==> config.mk <==
export PLATFORM = ihp-sg13g2
export DESIGN_NAME = uart_loader
export DESIGN_NICKNAME = d
export VERILOG_FILES = /design/src/rtl/uart_pkg.sv /design/src/rtl/toggle_to_pulse.sv /design/src/rtl/uart_loader.sv
export SDC_FILE = /design/constraint.sdc
export NUM_CORES = 1
export LEC_CHECK = 0
export ABC_CLOCK_PERIOD_IN_PS = 1500
export BUFFER_PORTS_ARGS = -buffer_cell sg13g2_buf_4
export CORE_MARGIN = 25
export CORE_UTILIZATION = 45
export DETAILED_ROUTE_END_ITERATION = 8
export PLACE_DENSITY_LB_ADDON = 0.12
export SLEW_MARGIN = 25
export SYNTH_ARGS = -nofsm -noshare
export SYNTH_HDL_FRONTEND = slang
export SYNTH_SLANG_ARGS = --single-unit
==> constraint.sdc <==
create_clock -name clk -period 1.5 [get_ports clk]
set_input_delay 0.075 -clock clk [delete_from_list [all_inputs] [get_ports clk]]
set_output_delay 0.075 -clock clk [all_outputs]
set_load 0.005 [all_outputs]
==> src/rtl/uart_pkg.sv <==
// uart_pkg: shared types and constants for the UART program loader
package uart_pkg;
  typedef enum logic [1:0] {HDR_LO, HDR_HI, DATA, DONE} loader_state_t;
  localparam int WORD_BYTES  = 4;
  localparam int COUNT_WIDTH = 16;
endpackage

==> src/rtl/toggle_to_pulse.sv <==
// toggle_to_pulse: turns a toggle-per-event handshake into a one-cycle pulse
module toggle_to_pulse (
  input  logic clk,
  input  logic rst,
  input  logic toggle,
  output logic pulse
);
  logic prev_q, prev_d;
  // Track the last toggle level; during reset the pulse is masked so it cannot fire
  always_comb begin
    prev_d = toggle;
    pulse  = (toggle ^ prev_q) & ~rst;
  end
  // Reset also loads the current level, so leaving reset never creates an edge
  always_ff @(posedge clk) prev_q <= prev_d;
endmodule

==> src/rtl/uart_loader.sv <==
// uart_loader: frames UART bytes into a word count plus little-endian words written to instruction memory
module uart_loader
  import uart_pkg::*;
#(
  parameter int ADDR_WIDTH = 10
) (
  input  logic                  clk,
  input  logic                  rst,
  input  logic                  rx_update,
  input  logic [7:0]            rx_byte,
  output logic                  mem_we,
  output logic [ADDR_WIDTH-1:0] mem_addr,
  output logic [31:0]           mem_wdata,
  output logic                  cpu_rst,
  output logic                  done
);
  logic                   strobe;
  loader_state_t          state_q, state_d;
  logic [COUNT_WIDTH-1:0] count_q, count_d;
  logic [ADDR_WIDTH-1:0]  addr_q, addr_d, mem_addr_q, mem_addr_d;
  logic [1:0]             idx_q, idx_d;
  logic [31:0]            shift_q, shift_d, mem_wdata_q, mem_wdata_d;
  logic                   mem_we_q, mem_we_d, cpu_rst_q, cpu_rst_d, done_q, done_d;

  toggle_to_pulse u_t2p (.clk(clk), .rst(rst), .toggle(rx_update), .pulse(strobe));

  // Next-state and datapath decode; nothing moves without a byte strobe
  always_comb begin
    state_d     = state_q;
    count_d     = count_q;
    addr_d      = addr_q;
    idx_d       = idx_q;
    shift_d     = shift_q;
    mem_we_d    = 1'b0;
    mem_addr_d  = mem_addr_q;
    mem_wdata_d = mem_wdata_q;
    if (strobe) begin
      case (state_q)
        HDR_HI: begin
          count_d = {rx_byte, count_q[7:0]};
          addr_d  = '0;
          idx_d   = '0;
          state_d = (count_d == '0) ? DONE : DATA;
        end
        DATA: begin
          shift_d = {rx_byte, shift_q[31:8]};
          idx_d   = idx_q + 2'd1;
          if (idx_q == 2'(WORD_BYTES - 1)) begin
            mem_we_d    = 1'b1;
            mem_wdata_d = shift_d;
            mem_addr_d  = addr_q;
            addr_d      = addr_q + 1'b1;
            count_d     = count_q - 1'b1;
            state_d     = (count_d == '0) ? DONE : DATA;
          end
        end
        default: begin
          count_d = {count_q[COUNT_WIDTH-1:8], rx_byte};
          state_d = HDR_HI;
        end
      endcase
    end
    cpu_rst_d = state_d != DONE;
    done_d    = state_d == DONE;
  end

  // FSM, datapath and registered outputs
  always_ff @(posedge clk) begin
    if (rst) begin
      state_q     <= HDR_LO;
      count_q     <= '0;
      addr_q      <= '0;
      idx_q       <= '0;
      shift_q     <= '0;
      mem_we_q    <= 1'b0;
      mem_addr_q  <= '0;
      mem_wdata_q <= '0;
      cpu_rst_q   <= 1'b1;
      done_q      <= 1'b0;
    end else begin
      state_q     <= state_d;
      count_q     <= count_d;
      addr_q      <= addr_d;
      idx_q       <= idx_d;
      shift_q     <= shift_d;
      mem_we_q    <= mem_we_d;
      mem_addr_q  <= mem_addr_d;
      mem_wdata_q <= mem_wdata_d;
      cpu_rst_q   <= cpu_rst_d;
      done_q      <= done_d;
    end
  end

  assign mem_we    = mem_we_q;
  assign mem_addr  = mem_addr_q;
  assign mem_wdata = mem_wdata_q;
  assign cpu_rst   = cpu_rst_q;
  assign done      = done_q;
endmodule

# Yosys cells after proc, flatten, opt, wreduce, memory -nomap -nowiden
# Cells that the tools add are included.
[classes]
addsub = 3
eq_ne = 6
mux = 11
bitwise = 6
n_reduce_logical = 9
[ops]
columns = ["operator", "count"]
rows = [
  ["zero test 16 bit", 2],
  ["one-hot mux 16 bit (2 select lines)", 1],
  ["one-hot mux 10 bit (2 select lines)", 1],
  ["2-to-1 mux 16 bit", 1],
  ["subtractor 16 x 1 -> 16 bit, second input constant", 1],
  ["adder 10 x 1 -> 10 bit, second input constant", 1],
  ["2-to-1 mux 10 bit", 1],
  ["AND reduction 3 bit", 3],
  ["one-hot mux 2 bit (2 select lines)", 2],
  ["equality test 2 bit, second input constant", 3],
  ["2-to-1 mux 2 bit", 2],
  ["inequality test 2 bit, second input constant", 2],
  ["inverter 1 bit", 4],
  ["AND reduction 2 bit", 2],
  ["2-to-1 mux 1 bit", 3],
  ["OR reduction 3 bit", 1],
  ["adder 2 x 1 -> 2 bit, second input constant", 1],
  ["equality test 2 x 1 -> 1 bit, second input constant", 1],
  ["nonzero test 2 bit", 1],
  ["AND 1 bit", 1],
  ["bitwise XOR 1 bit", 1],
]
[totals]
ff_bits = 108
inputBits = 11
out_inout_bits = 45
wordCells = 47

# Depth between registers and ports, before layout
# Gate-level depths: netlist of run 1.
[logic_depth]
ltp_word = 7
depth_mapped = 10
ltp_nobuf = 6

# Modules after synthesis
# From an unflattened synthesis of run 1, not the netlist that was laid out.
[unflattened]
cells_unflattened = 557
hier_area_um2 = 8786.8
[by_module_without_submodules]
columns = ["module", "instances", "cells_per_inst", "area_per_inst_um2", "seq_area_each_um2"]
rows = [
  ["uart_loader", 1, 553, 8708.8, 4849.9],
  ["toggle_to_pulse", 1, 4, 78.0, 49.0],
]

# Least setup slack after synthesis of run 1
# OpenSTA, ideal clock, no wires.
[synth_path]
path_type = "register to register"
from = "register count_q[1]"
to = "register count_q[15]"
setup_ps = 124
arrival_time_ps = 1098
t_required_ps = 1376
setup_slack_ps = 278
path_stages_with_launch = 8
n_path_buf = 2
synth_period_minus_slack_ps = 1222
path_cell_list = "dfrbpq_1 > buf_8 > or4_1 > buf_4 > nor4_2 > nor2b_2 > mux2_2 > a21oi_2"
[synth_between]
elab_chain_cells = 3
[synth_rtl]
columns = ["element", "line", "text"]
rows = [
  ["start: declaration", "uart_loader.sv:19", "logic [COUNT_WIDTH-1:0] count_q, count_d;"],
  ["start signal: assignment", "uart_loader.sv:82", "count_q <= count_d;"],
  ["subtractor 16 x 1 -> 16 bit", "uart_loader.sv:53", "count_d = count_q - 1'b1;"],
  ["2-to-1 mux 16 bit", "uart_loader.sv:48", "if (idx_q == 2'(WORD_BYTES - 1)) begin"],
  ["one-hot mux 16 bit (2 select lines)", "uart_loader.sv:38", "case (state_q)"],
]
# No other way between the ends. The select of a mux whose other input is x is not followed.
# A chain may end at the register's enable or synchronous reset.

# Worst setup path after layout of run 1
[layout_path]
from = "register state_q[0]"
to = "register count_q[0]"
[layout_between]
elab_chain_cells = 3
elab_cells_between_ends = 6
classes_between = "eq/ne: 3; mux: 1; bitwise: 1; reduce/logical: 1"
[layout_rtl]
columns = ["element", "line", "text"]
rows = [
  ["start: declaration", "uart_loader.sv:18", "loader_state_t state_q, state_d;"],
  ["start signal: assignment", "uart_loader.sv:81", "state_q <= state_d;"],
  ["equality test 2 bit / equality test 2 x 1 -> 1 bit (equally long branches)", "uart_loader.sv:38", ""],
  ["inequality test 2 bit (no source line) / inverter 1 bit (equally long branches)", "-", ""],
  ["AND reduction 3 bit (no source line)", "-", ""],
]
# Parallel ways exist; a longest one is shown, timed or not.

==> results of run 1 <==
## cells by family (layout without fill, tap and decap cells)
| logic type | Yosys count | count (layout) | share of synthesized area [%] |
|---|---|---|---|
| and+or+nand+nor | 248 | 248 | 22.72 |
| AOI/OAI and AO/OA | 140 | 140 | 14.61 |
| DFF | 100 | 100 | 54.43 |
| buffers and inverters | 53 | 156 | 6.168 |
| xor gates and xnor gates | 6 | 6 | 0.9676 |
| muxes | 5 | 5 | 1.028 |
| other | 1 | 100 | 0.08063 |
## state kept, by name, summed over array words and instances (netlist names)
name	count
u_t2p.prev_q	1
mem_we	1
shift_q	24
addr_q	10
done	1
cpu_rst	1
count_q	16
mem_wdata	32
state_q	2
idx_q	2
mem_addr	10
## per-layer routing
layer,vias to the layer above,GRT usage (%)
Metal4,0,0.09788
Metal5,-,0
Metal1,2234,-
Metal3,56,10.14
Metal2,1783,15.20
## through the flow
stage | cell area, µm² | setup WS (ns) | cells
global placement | 10490 | 0.05540 | 717
global route | 11460 | 0.01172 | 755
finish | 11460 | 0.09555 | 755
floorplan | 9720 | 0.2779 | 652
CTS | 11460 | 0.05017 | 755
detailed placement | 10490 | 0.06685 | 717
## power groups by stage
stage	clock network [W]	logic [W]	registers (W)
2_1_floorplan	0	0.000284	0.00371
3_3_place_gp	0	0.000356	0.00372
3_5_place_dp	0	0.000360	0.00372
4_1_cts	0.00247	0.000376	0.00368
5_1_grt	0.00257	0.000425	0.00369
6_report	0.00241	0.000380	0.00368
## worst paths after layout
check	to	slack, ns	cells past startpoint
worst min register to register	mem_wdata[4]$_SDFFE_PP0P_	0.30	2
worst min-delay path	state_q[1]$_SDFF_PP0_	0.05	3
worst max register to register	count_q[0]$_SDFFE_PP0P_	0.1	7
worst max-delay path	count_q[0]$_SDFFE_PP0P_	0.1	7
## synthesized netlist by cell type (3+ instances only)
master      n
a21o_1      3
a21oi_1    97
a22oi_1    10
and2_1      7
buf_1      18
buf_2      10
buf_4       7
buf_8       7
dfrbpq_1  100
inv_1       9
mux2_1      4
nand2_1   157
nand2b_1    7
nand3_1    10
nand4_1     4
nor2_1     20
nor2b_1     3
nor3_1     10
nor4_1      4
o21ai_1    27
or2_1       3
or3_1       5
or4_1       3
xnor2_1     4
## worst register-to-register path, delay by kind of cell, from the launching register on
family | cells | stage delay, ns
compound gates | 3 | 0.35
buf+inv | 2 | 0.35
flops | 1 | 0.28
simple gates | 2 | 0.29
## area by class of cell
type	instances	area (µm²)	share of cell area (%)
inverter	11	67.13	0.5859
clock inverter	12	65.32	0.5701
multi-input combinational	399	3540	30.89
clock buffer	17	749.3	6.540
sequential	100	4899	42.76
timing repair buffer	116	1412	12.32
tie	100	725.8	6.334
## what timing repair did
action                                  4_1_cts  5_1_grt
gates resized for setup                       0        1
endpoints found under the setup margin        0        3
hold endpoints to repair                     16        0
hold buffers                                  9        0
==> run_results.csv, run 1 <==
group,metric,value,unit
sta,final-hold-violation-count,0,
worst_setup_path,crit_type,"reg -> reg",
clocking,clkTransAtPathRegs,0.03,ns
worst_setup_path,crit_chain,"nor2b_2 -> buf_1 -> buf_2 -> a21oi_1 -> and2_1 -> o21ai_1 -> a221oi_1",
floorplan,taps,0,
placed_design,gp_congestion,0.4968,
power,p_leak,577.7,nW
clocking,cts_buffers,17,
global_route,grt_first_pass_wirelength,26550,µm
synthesis,netlist_top_cells_area,"dfrbpq_1 (54%), nand2_1 (13%), a21oi_1 (9.8%)",
worst_setup_path,critPathBufInv,2,
sta,whs,0.05165,ns
detailed_routing,ant_nets,0,
power,powerDensity,565.2,nW/µm²
power,power,0.006476,W
worst_setup_path,critical-path-top-delay-family,"buffers and inverters",
worst_setup_path,max_stage_delay,0.28,ns
detailed_routing,wl,16430,µm
power,seqPwrFrac,56.9,%
worst_setup_path,startpoint,"state_q[0]$_SDFF_PP0_",
clocking,root_buffer,"buf_8",
sta,setup-violations-final,0,
worst_setup_path,crit_path_start_kind,"flip-flop",
outcome,outcome,"finished, violations left",
sta,drv_fanout,1,
global_route,track_usage,6.220,%
floorplan,core_area,19670,µm²
global_route,antenna_found_initial,0,
floorplan,die_h,191.4,µm
detailed_routing,wl_metal4,296,µm
synthesis,seq_area_frac_synth,54.43,%
detailed_routing,routedWlPerCell,21.75,µm
floorplan,io_pins,56,
layout,area_delta_synth_final,27.29,%
sta,tns,0,ns
detailed_routing,routed.top_layer,"Metal4",
synthesis,syn_inst,553,
detailed_routing,drtIter0Drc,166,
power,clkPwrFrac,37.2,%
clocking,post_cts.repair.setup_buffers,0,
floorplan,die_w,191.4,µm
power,p_sw,0.001051,W
worst_setup_path,end_kind,"flip-flop",
clocking,clk_latency,0.29,ns
detailed_routing,dr.pass1.iters,4,
layout,fillCellCount,1076,
sta,period_needed,1.404,ns
synthesis,synth_ff_type,"dfrbpq_1",
layout,nets,756,
detailed_routing,drc,0,
sta,drv_slew,0,
sta,worst_pin_slew,0.4612,ns
worst_hold_path,hold_class,"in -> reg",
layout,mostFrequentLayoutCells,"nand2_1 (157), dfrbpq_1 (100), tiehi (100), a21oi_1 (97), buf_4 (55)",
global_route,grt_pass1_vias,4279,
clocking,numClockSinks,100,
placed_design,numPortBuffers,55,
sta,rsz0062_at_grt,"false",
power,comb_power_share,5.9,%
layout,n_antenna_cell,0,
placed_design,dp_hpwl,12690,µm
clocking,htree_levels,4,
synthesis,yosys_warnings,1,
clocking,cts_tree,"built",
detailed_routing,via_count,4073,
synthesis,yosysTopAreaCellShare,54.43,%
sta,relSlewSlack,81.61,%
synthesis,synth_area,9001,µm²
worst_hold_path,min_from,"rst",
synthesis,synth.avg_cell_area,16.28,µm²
layout,layout_commonest_cell,"nand2_1",
power,p_int,0.005425,W
synthesis,synth_seq_cells,100,
layout,final_util,58.25,%
clocking,ctsLongestPathBuffers,2,
detailed_routing,wl_metal3,7367,µm
worst_setup_path,crit_arrival,1.56,ns
flow_run,cap_violations,0,
floorplan,rows,37,
worst_setup_path,slowest_stage,"dfrbpq_1",
sta,final.period_utilization,93.63,%
worst_setup_path,r2r-start,"state_q[0]$_SDFF_PP0_",
floorplan,start_util,45.76,%
sta,skew,0.004931,ns
worst_setup_path,required,1.65,ns
floorplan,die-area,36650,µm²
global_route,grt_max_degree,17,
synthesis,yosysTopAreaCell,"dfrbpq_1",
worst_setup_path,crit_path_max_fanout,8,
layout,layout-drive-gt1-share,12.45,%
synthesis,synth.distinct_cells,39,
power,swShare,16.23,%
sta,timing.fmax,0.7120,GHz
detailed_routing,wl_metal2,8761,µm
outcome,violations,"max-fanout violations",
global_route,grt-ovfl-total,0,
power,ir_drop,46.65,mV
detailed_routing,vias_per_cell,5.395,
(Power assumes the default switching activity.)
==> run 2: changes to the inputs <==
RECOVER_POWER = 100   (was unset)
==> run 2 against run 1 <==
Against the previous run:
- the run still ends with max-fanout violations unresolved
- final cell count stayed put
- die area stayed put
- total power hardly changed
- flip-flop and latch count stayed put
- sequential power hardly changed
- clock-buffer cell count stayed put
- hold slack worse by 0.0035 ns
- via count is 0.69% higher
- global-route usage stayed put
- worst setup slack worse by 0.0035 ns
- register-to-register slack hardly changed
- utilization is 0.19 points lower
- critical path type unchanged
==> run_results.csv, run 2 (synthesis results as in run 1) <==
group,metric,value,unit
power,seqPwrFrac,56.9,%
sta,tns,0,ns
worst_setup_path,rrSetupSlack,0.09,ns
layout,layout-drive-gt1-share,5.828,%
floorplan,die-area,36650,µm²
worst_hold_path,hold_class,"in -> reg",
detailed_routing,drc,0,
clocking,post_cts.repair.setup_buffers,0,
clocking,cts_buffers,17,
placed_design,gp_congestion,0.4968,
floorplan,taps,0,
power,clkPwrFrac,37.3,%
clocking,root_buffer,"buf_8",
global_route,antenna_found_initial,0,
global_route,grt_max_degree,17,
detailed_routing,vias_per_cell,5.432,
placed_design,numPortBuffers,55,
clocking,clk_latency,0.29,ns
floorplan,io_pins,56,
power,comb_power_share,5.8,%
worst_setup_path,r2r_end,"count_q[0]$_SDFFE_PP0P_",
floorplan,die_h,191.4,µm
power,p_leak,569.9,nW
global_route,grt-ovfl-total,0,
sta,relSlewSlack,84.21,%
power,swShare,16.26,%
sta,final.period_utilization,93.87,%
clocking,clkTransAtPathRegs,0.03,ns
clocking,htree_levels,4,
global_route,grt_first_pass_wirelength,26550,µm
detailed_routing,ant_nets,0,
sta,drv_slew,0,
detailed_routing,drtIter0Drc,146,
worst_setup_path,r2r-start,"state_q[0]$_SDFF_PP0_",
sta,skew,0.005098,ns
placed_design,dp_hpwl,12690,µm
sta,final-hold-violation-count,0,
worst_hold_path,min_to,"state_q[1]$_SDFF_PP0_",
layout,largest_reg_flops,32,
sta,setup-violations-final,0,
power,powerDensity,566.9,nW/µm²
power,p_sw,0.001053,W
layout,layout_commonest_cell,"nand2_1",
sta,worst_pin_slew,0.3959,ns
worst_setup_path,r2r.worst_path.cells,7,
detailed_routing,wl,16450,µm
layout,nets,756,
flow_run,cap_violations,0,
global_route,grt_pass1_vias,4279,
global_route,track_usage,6.220,%
sta,drv_fanout,1,
clocking,ctsLongestPathBuffers,2,
layout,mostFrequentLayoutCells,"nand2_1 (157), dfrbpq_1 (100), tiehi (100), a21oi_1 (98), buf_1 (45)",
outcome,outcome,"finished, violations left",
detailed_routing,routedWlPerCell,21.79,µm
worst_setup_path,crit_type,"reg -> reg",
power,power,0.006474,W
power,p_int,0.005421,W
detailed_routing,dr.pass1.iters,4,
floorplan,die_w,191.4,µm
worst_setup_path,crit_path_start_kind,"flip-flop",
worst_setup_path,crit_path_max_fanout,8,
worst_setup_path,crit_arrival,1.56,ns
power,ir_drop,46.67,mV
outcome,violations,"max-fanout violations",
clocking,cts_tree,"built",
floorplan,start_util,45.76,%
detailed_routing,via_count,4101,
sta,timing.fmax,0.7102,GHz
layout,area_delta_synth_final,26.87,%
floorplan,rows,37,
worst_setup_path,end_kind,"flip-flop",
worst_hold_path,hold_path_depth,3,
floorplan,core_area,19670,µm²
worst_setup_path,required,1.65,ns
sta,rsz0062_at_grt,"false",
layout,n_antenna_cell,0,
clocking,numClockSinks,100,
sta,period_needed,1.408,ns
worst_hold_path,min_from,"rst",
-- run 2: power groups by stage --
stage | Combinational, W | Sequential, W | Clock (W)
after floorplan | 0.000284 | 0.00371 | 0
after global placement | 0.000356 | 0.00372 | 0
after detailed placement | 0.000360 | 0.00372 | 0
after CTS | 0.000376 | 0.00368 | 0.00247
after global routing | 0.000420 | 0.00369 | 0.00257
final | 0.000377 | 0.00368 | 0.00241
-- run 2: layer usage --
| layer | track usage [%] | vias to the layer above | wire length [µm] |
|---|---|---|---|
| Metal1 | - | 2237 | - |
| Metal5 | 0 | - | 0 |
| Metal4 | 0.09788 | 0 | 233 |
| Metal3 | 10.14 | 59 | 7372 |
| Metal2 | 15.20 | 1805 | 8848 |
-- run 2: worst max-delay path by stage --
stage	start	endpoint	slack (ns)	cells after the start
floorplan	count_q[1]$_SDFFE_PP0P_	count_q[15]$_SDFFE_PP0P_	0.28	7
global placement	state_q[0]$_SDFF_PP0_	count_q[0]$_SDFFE_PP0P_	0.06	7
detailed placement	state_q[0]$_SDFF_PP0_	count_q[0]$_SDFFE_PP0P_	0.07	7
CTS	state_q[0]$_SDFF_PP0_	count_q[0]$_SDFFE_PP0P_	0.05	7
global route	state_q[0]$_SDFF_PP0_	count_q[0]$_SDFFE_PP0P_	0.01	7
finish	state_q[0]$_SDFF_PP0_	count_q[0]$_SDFFE_PP0P_	0.09	7
-- run 2: area by class of cell --
| class | count | area [µm²] |
|---|---|---|
| multi-input combinational | 399 | 3531 |
| inverter | 11 | 61.69 |
| sequential | 100 | 4899 |
| tie | 100 | 725.8 |
| fill | 1084 | 8250 |
| timing repair buffer | 116 | 1388 |
| clock buffer | 17 | 749.3 |
| clock inverter | 12 | 65.32 |
-- run 2: per-stage QoR --
step | area [µm²] | instances | worst slack (ns) | utilization, % | hold WS (ns)
4_1_cts | 11460 | 755 | 0.05017 | 58.24 | 0.04551
5_1_grt | 11420 | 755 | 0.01172 | 58.06 | 0.05497
3_5_place_dp | 10490 | 717 | 0.06685 | 53.35 | 0.1818
3_3_place_gp | 10490 | 717 | 0.05540 | 53.35 | 0.1797
2_1_floorplan | 9720 | 652 | 0.2779 | - | 0.1072
6_report | 11420 | 755 | 0.09201 | 58.06 | 0.04811
-- run 2: critical path: stages, from the launching register on --
cell and delay [ns]:
dfrbpq_1 0.27, nor2b_2 0.07, buf_1 0.17, buf_2 0.18
a21oi_1 0.14, and2_1 0.23, o21ai_1 0.08, a221oi_1 0.12
-- run 2: what timing repair did --
item | 4_1_cts | 5_1_grt
setup endpoints to repair | 0 | 3
endpoints found under the hold margin | 16 | 0
hold buffers | 9 | 0
gates resized for setup | 0 | 1
